<file path="config.mk">
export PLATFORM = asap7
export DESIGN_NAME = axis_fifo_rr_arbiter
export DESIGN_NICKNAME = d
export VERILOG_FILES = /design/src/rtl/axis_fifo_rr_arbiter.sv
export SDC_FILE = /design/constraint.sdc
export NUM_CORES = 1
export LEC_CHECK = 0
export BUFFER_PORTS_ARGS = -buffer_cell BUFx2_ASAP7_75t_R
export CORE_MARGIN = 1.2
export CORE_UTILIZATION = 38
export CORNER = BC
export DETAILED_ROUTE_END_ITERATION = 16
export MAX_ROUTING_LAYER = M5
export PLACE_DENSITY = 0.87
export SYNTH_ARGS = -nofsm -noshare
export SYNTH_HDL_FRONTEND = slang
export SYNTH_SLANG_ARGS = --single-unit
</file>
<file path="constraint.sdc">
# times in ps, capacitances in fF
create_clock -name aclk -period 150 [get_ports aclk]
set_clock_uncertainty 5 [all_clocks]
set_input_delay 15 -clock aclk [delete_from_list [all_inputs] [get_ports aclk]]
set_output_delay 15 -clock aclk [all_outputs]
set_load 5 [all_outputs]
</file>
<file path="src/rtl/axis_fifo_rr_arbiter.sv">
// Round-robin arbiter that muxes NUM_PORTS AXI-Stream sources onto one FIFO write port.
// Latency: one registered arbitration cycle from request to grant, then data passes combinationally; one idle cycle after each release.
// Backpressure: m_axis_tready reaches only the granted source; a stalled sink holds the grant and consumes no beats.
// Ports: aclk / arstn (async, active-low); s_axis_* are packed per-port sources, port n in slice n;
//        m_axis_* is the muxed stream toward the FIFO; grant is the registered one-hot owner.
module axis_fifo_rr_arbiter #(
   parameter int NUM_PORTS   = 4,
   parameter int BUS_WIDTH   = 1,
   parameter int USER_WIDTH  = 1,
   parameter int DEST_WIDTH  = 1,
   parameter int PACKET_MODE = 1,
   parameter int MAX_BEATS   = 16
) (
   input  logic                              aclk,
   input  logic                              arstn,
   input  logic [NUM_PORTS-1:0]              s_axis_tvalid,
   output logic [NUM_PORTS-1:0]              s_axis_tready,
   input  logic [NUM_PORTS*BUS_WIDTH*8-1:0]  s_axis_tdata,
   input  logic [NUM_PORTS*BUS_WIDTH-1:0]    s_axis_tkeep,
   input  logic [NUM_PORTS-1:0]              s_axis_tlast,
   input  logic [NUM_PORTS*USER_WIDTH-1:0]   s_axis_tuser,
   input  logic [NUM_PORTS*DEST_WIDTH-1:0]   s_axis_tdest,
   output logic                              m_axis_tvalid,
   input  logic                              m_axis_tready,
   output logic [BUS_WIDTH*8-1:0]            m_axis_tdata,
   output logic [BUS_WIDTH-1:0]              m_axis_tkeep,
   output logic                              m_axis_tlast,
   output logic [USER_WIDTH-1:0]             m_axis_tuser,
   output logic [DEST_WIDTH-1:0]             m_axis_tdest,
   output logic [NUM_PORTS-1:0]              grant
);

   // A zero budget would never release; treat it as one beat.
   localparam int MB = (MAX_BEATS < 1) ? 1 : MAX_BEATS;
   localparam int CW = $clog2(MB + 1);
   localparam int IW = (NUM_PORTS > 1) ? $clog2(NUM_PORTS) : 1;
   localparam int DW = BUS_WIDTH * 8;

   typedef enum logic [0:0] {IDLE, XFER} state_t;

   state_t               state_q, state_d;
   logic [NUM_PORTS-1:0] grant_q, grant_d;
   logic [IW-1:0]        gidx_q, gidx_d;
   logic [IW-1:0]        last_q, last_d;
   logic [CW-1:0]        cnt_q, cnt_d;

   logic                 req_found;
   logic [IW-1:0]        req_idx;
   logic [IW:0]          cand_sum;
   logic                 sel_vld;
   logic                 sel_last;
   logic                 beat;
   logic                 rel;

   // Rotating priority search starting just after the previous owner.
   // last_q + k is below 2*NUM_PORTS, so one conditional subtract is a full modulo.
   always_comb begin
      req_found = 1'b0;
      req_idx   = '0;
      cand_sum  = '0;
      for (int k = 1; k <= NUM_PORTS; k++) begin
         cand_sum = {1'b0, last_q} + (IW+1)'(k);
         if (cand_sum >= (IW+1)'(NUM_PORTS)) begin
            cand_sum = cand_sum - (IW+1)'(NUM_PORTS);
         end
         if (!req_found && s_axis_tvalid[cand_sum[IW-1:0]]) begin
            req_found = 1'b1;
            req_idx   = cand_sum[IW-1:0];
         end
      end
   end

   // One-hot mux; with no grant every output field is zero.
   always_comb begin
      m_axis_tdata = '0;
      m_axis_tkeep = '0;
      m_axis_tuser = '0;
      m_axis_tdest = '0;
      for (int p = 0; p < NUM_PORTS; p++) begin
         if (grant_q[p]) begin
            m_axis_tdata = s_axis_tdata[p*DW +: DW];
            m_axis_tkeep = s_axis_tkeep[p*BUS_WIDTH +: BUS_WIDTH];
            m_axis_tuser = s_axis_tuser[p*USER_WIDTH +: USER_WIDTH];
            m_axis_tdest = s_axis_tdest[p*DEST_WIDTH +: DEST_WIDTH];
         end
      end
   end

   assign sel_vld       = |(s_axis_tvalid & grant_q);
   assign sel_last      = |(s_axis_tlast & grant_q);
   assign m_axis_tvalid = (state_q == XFER) && sel_vld;
   assign m_axis_tlast  = sel_last;
   assign s_axis_tready = grant_q & {NUM_PORTS{m_axis_tready}};
   assign grant         = grant_q;
   assign beat          = (state_q == XFER) && sel_vld && m_axis_tready;

   // Packet mode waits for tlast regardless of source gaps; stream mode
   // gives up the port on budget exhaustion or the first idle cycle.
   always_comb begin
      rel = 1'b0;
      if (PACKET_MODE != 0) begin
         rel = beat && sel_last;
      end else begin
         rel = (beat && (cnt_q == CW'(MB - 1))) || !sel_vld;
      end
   end

   always_comb begin
      state_d = state_q;
      grant_d = grant_q;
      gidx_d  = gidx_q;
      last_d  = last_q;
      cnt_d   = cnt_q;
      case (state_q)
         IDLE: begin
            if (req_found) begin
               state_d = XFER;
               grant_d = {{(NUM_PORTS-1){1'b0}}, 1'b1} << req_idx;
               gidx_d  = req_idx;
            end
         end
         XFER: begin
            if (beat && (cnt_q != CW'(MB))) begin
               cnt_d = cnt_q + CW'(1);
            end
            if (rel) begin
               state_d = IDLE;
               grant_d = '0;
               last_d  = gidx_q;
               cnt_d   = '0;
            end
         end
         default: begin
            state_d = IDLE;
            grant_d = '0;
            cnt_d   = '0;
         end
      endcase
   end

   always_ff @(posedge aclk or negedge arstn) begin
      if (!arstn) begin
         state_q <= IDLE;
         grant_q <= '0;
         gidx_q  <= '0;
         last_q  <= IW'(NUM_PORTS - 1);
         cnt_q   <= '0;
      end else begin
         state_q <= state_d;
         grant_q <= grant_d;
         gidx_q  <= gidx_d;
         last_q  <= last_d;
         cnt_q   <= cnt_d;
      end
   end

endmodule

</file>
==> impl_metrics.ini <==
[routing]
drt_iter0_drc = 33
drtAntennaViolNets = 0
wl_um = 577
first_pass_iters = 3
dr_wl_m3_um = 284
vias = 1647
avgRoutedWirePerCell_um = 2.33
wl_m2_um = 179
m4_length_um = 90
drc = 0
avgViaCountPerCell = 6.64

[worst_setup_path]
slowest_delay_ps = 46
cp_max_fo = 5
crit_chain = BUFx3 -> AND2x4 -> AO221x1 -> OA211x2 -> AO21x2 -> BUFx6f
path_buf_inv = 2
crit_type = reg -> out
worst_setup_path_end_kind = output pin
critPathTopFamily = compound AO/OA/AOI/OAI gates
worst_path_max_delay_cell = DFFASRHQNx1
reg2reg_slack_ps = -35
crit_arrival_ps = 193
cp-start-kind = register
cp.required_ps = 130

[sta]
slew_headroom = 0.876
period_share = 1.42
setup_viol = 26
whs_ps = 1.35
finalHoldViolations = 0
worst_slack_ps = -62.7
grt_setup_unrepaired = yes
worstMarginPinSlew_ps = 39.8
final.setup.tns_ps = -1046
timing.fmax_mhz = 4700
period_needed_ps = 213
maxSlewViolCount = 0

[logic_synthesis]
synth_cells = 99
synth_area_per_cell_um2 = 0.128
ys_ff_latch = 9
yosys_most_used_dff = DFFASRHQNx1
synth-adder-area-share = 0
syn_area_um2 = 12.6
synth_xor_area_frac = 0
synth_compound_area_frac = 0.498
yosys.area.top_type = DFFASRHQNx1
ys_types = 24
synthSimpleGateAreaFrac = 0.154
netlist_top_cells_count = AO21x1 (14), OA211x2 (11), AO221x1 (10), DFFASRHQNx1 (9), INVx1 (7)
synthTopCellsByArea = DFFASRHQNx1 (27%), AO221x1 (12%), OA211x2 (10%)
synthArstFlopShare = 1.00
synth_comb_area_leader = compound AO/OA/AOI/OAI gates
netlist.area_leader.share = 0.270
yosysMostFrequentCell = AO21x1
ys_seq_area_frac = 0.270
yosysWarnings = 1

[final_layout]
regArea_um2 = 3.41
fin_cells = 248
antenna_cells = 0
finish.instance_area_um2 = 24.4
area_delta_synth_final_pct = 93.5
drive_above_1_share = 0.731
final_util = 0.798
multiInputGateArea_um2 = 8.86
n_fill_cell = 103
final_nets = 264

[floorplanning]
row_count = 20
die_area_um2 = 66.7
die_width_um = 8.16
start_util = 0.412
ioPinCount = 76
core_um2 = 30.6
fp.dieH_um = 8.16

[global_routing]
grt_pass1_wl_um = 770
first_global_vias = 1514
grt-ovfl-total = 0
grt_use_total = 0.115
grt_max_degree = 15

[pwr]
pwr_density_cell_nw_per_um2 = 71400
p_sw_w = 0.000724
intPower_w = 0.00102
leakage_nw = 15.5
p_seq_frac = 0.106
p_comb_frac = 0.855
p_sw_frac = 0.415
clkPwrFrac = 0.039
ir_drop_mv = 50.8

[clock_network]
clock_latency_ps = 29
cts_root_buffer = BUFx2
cts_made_buffers = 3
clock-sinks = 9
clk_pin_slew_ps = 14
cts_max_path_buffers = 2
tritoncts = done
h-tree-depth = 1

[place]
routabilityCongestion = 0.503
io_buffers = 75
placed_cells = 227
dp_hpwl_um = 380
placed_cell_area_um2 = 20.3

[run_status]
violations = setup timing
status = finished with violations

[worst_hold_path]
hold_path_class = in -> async

[job]
cap_violations = 0
## worst paths after layout
check / depth (start not counted) / start / to
setup reg to reg: 7 / grant[1] / grant[3]
hold reg to reg: 1 / gidx_q[1] / gidx_q[1]
hold / removal: 3 / arstn / gidx_q[0]
min in group aclk: 4 / s_axis_tvalid[2] / gidx_q[1]
max in group asynchronous: 3 / arstn / last_q[1]
setup / recovery: 6 / grant[1] / m_axis_tdata[1]
## stage by stage
step	total power [W]	worst slack [ps]
after floorplan	0.00101	-17.8
after global placement	0.00124	-28.9
after detailed placement	0.00126	-32.1
after CTS	0.00158	-58.9
after global routing	0.00179	-68.2
final	0.00174	-62.7
## placed cells by master, fill, tap and decap left out, drive strengths merged, types with 5 or more instances in the layout
cell type | synthesis | final
AO22 | 6 | 6
AO32 | 5 | 5
AO21 | 14 | 14
BUF | 6 | 105
AND2 | 6 | 7
DFFASRHQN | 9 | 9
AO221 | 10 | 10
TIEHI | 1 | 9
OA211 | 11 | 11
INV | 9 | 10
## power by group through the flow
stage	registers (W)	logic (W)	clock network [W]
2_1_floorplan	0.000185	0.000824	0
3_3_place_gp	0.000180	0.00106	0
3_5_place_dp	0.000182	0.00108	0
4_1_cts	0.000182	0.00134	0.0000674
5_1_grt	0.000188	0.00153	0.0000711
6_report	0.000185	0.00149	0.0000676
## sequential cells by signal, summed over array words and instances (netlist names)
signal and cells:
gidx_q 2, grant 4, last_q 2, state_q 1
## layer usage
layer  track usage  part of all wire
M4          0.0403              0.16
M7               -                 0
M5          0.0237             0.042
M2           0.177              0.31
M3           0.188              0.49
M6               -                 0
## logic make-up (layout without fill, tap and decap cells)
kind of cell	after synthesis	in the layout
flops	9	9
other cells	1	9
simple gates	20	21
buf+inv	15	115
compound gates	54	54
## area by class of cell
cell class                 instances  share of cell area
clock buffer                       4              0.0119
timing repair buffer             101               0.400
sequential                         9               0.140
timing repair inverter             1             0.00239
tie                                9              0.0161
tap                               40              0.0477
multi-input combinational         75               0.363
inverter                           9              0.0197
## timing repair
action                                  in CTS  in global routing
pin swaps                                    7                 12
gates cloned                                 3                  1
gates resized for setup                     55                 32
endpoints found under the hold margin        9                  0
hold buffers                                 2                  0
setup buffers                                4                  7
endpoints found under the setup margin      26                 28
## tightest hold or removal path: stages
cell	delay, ps
BUFx2	10
BUFx2	11
BUFx2	22
No activity file was read; power rests on OpenSTA's default activity.
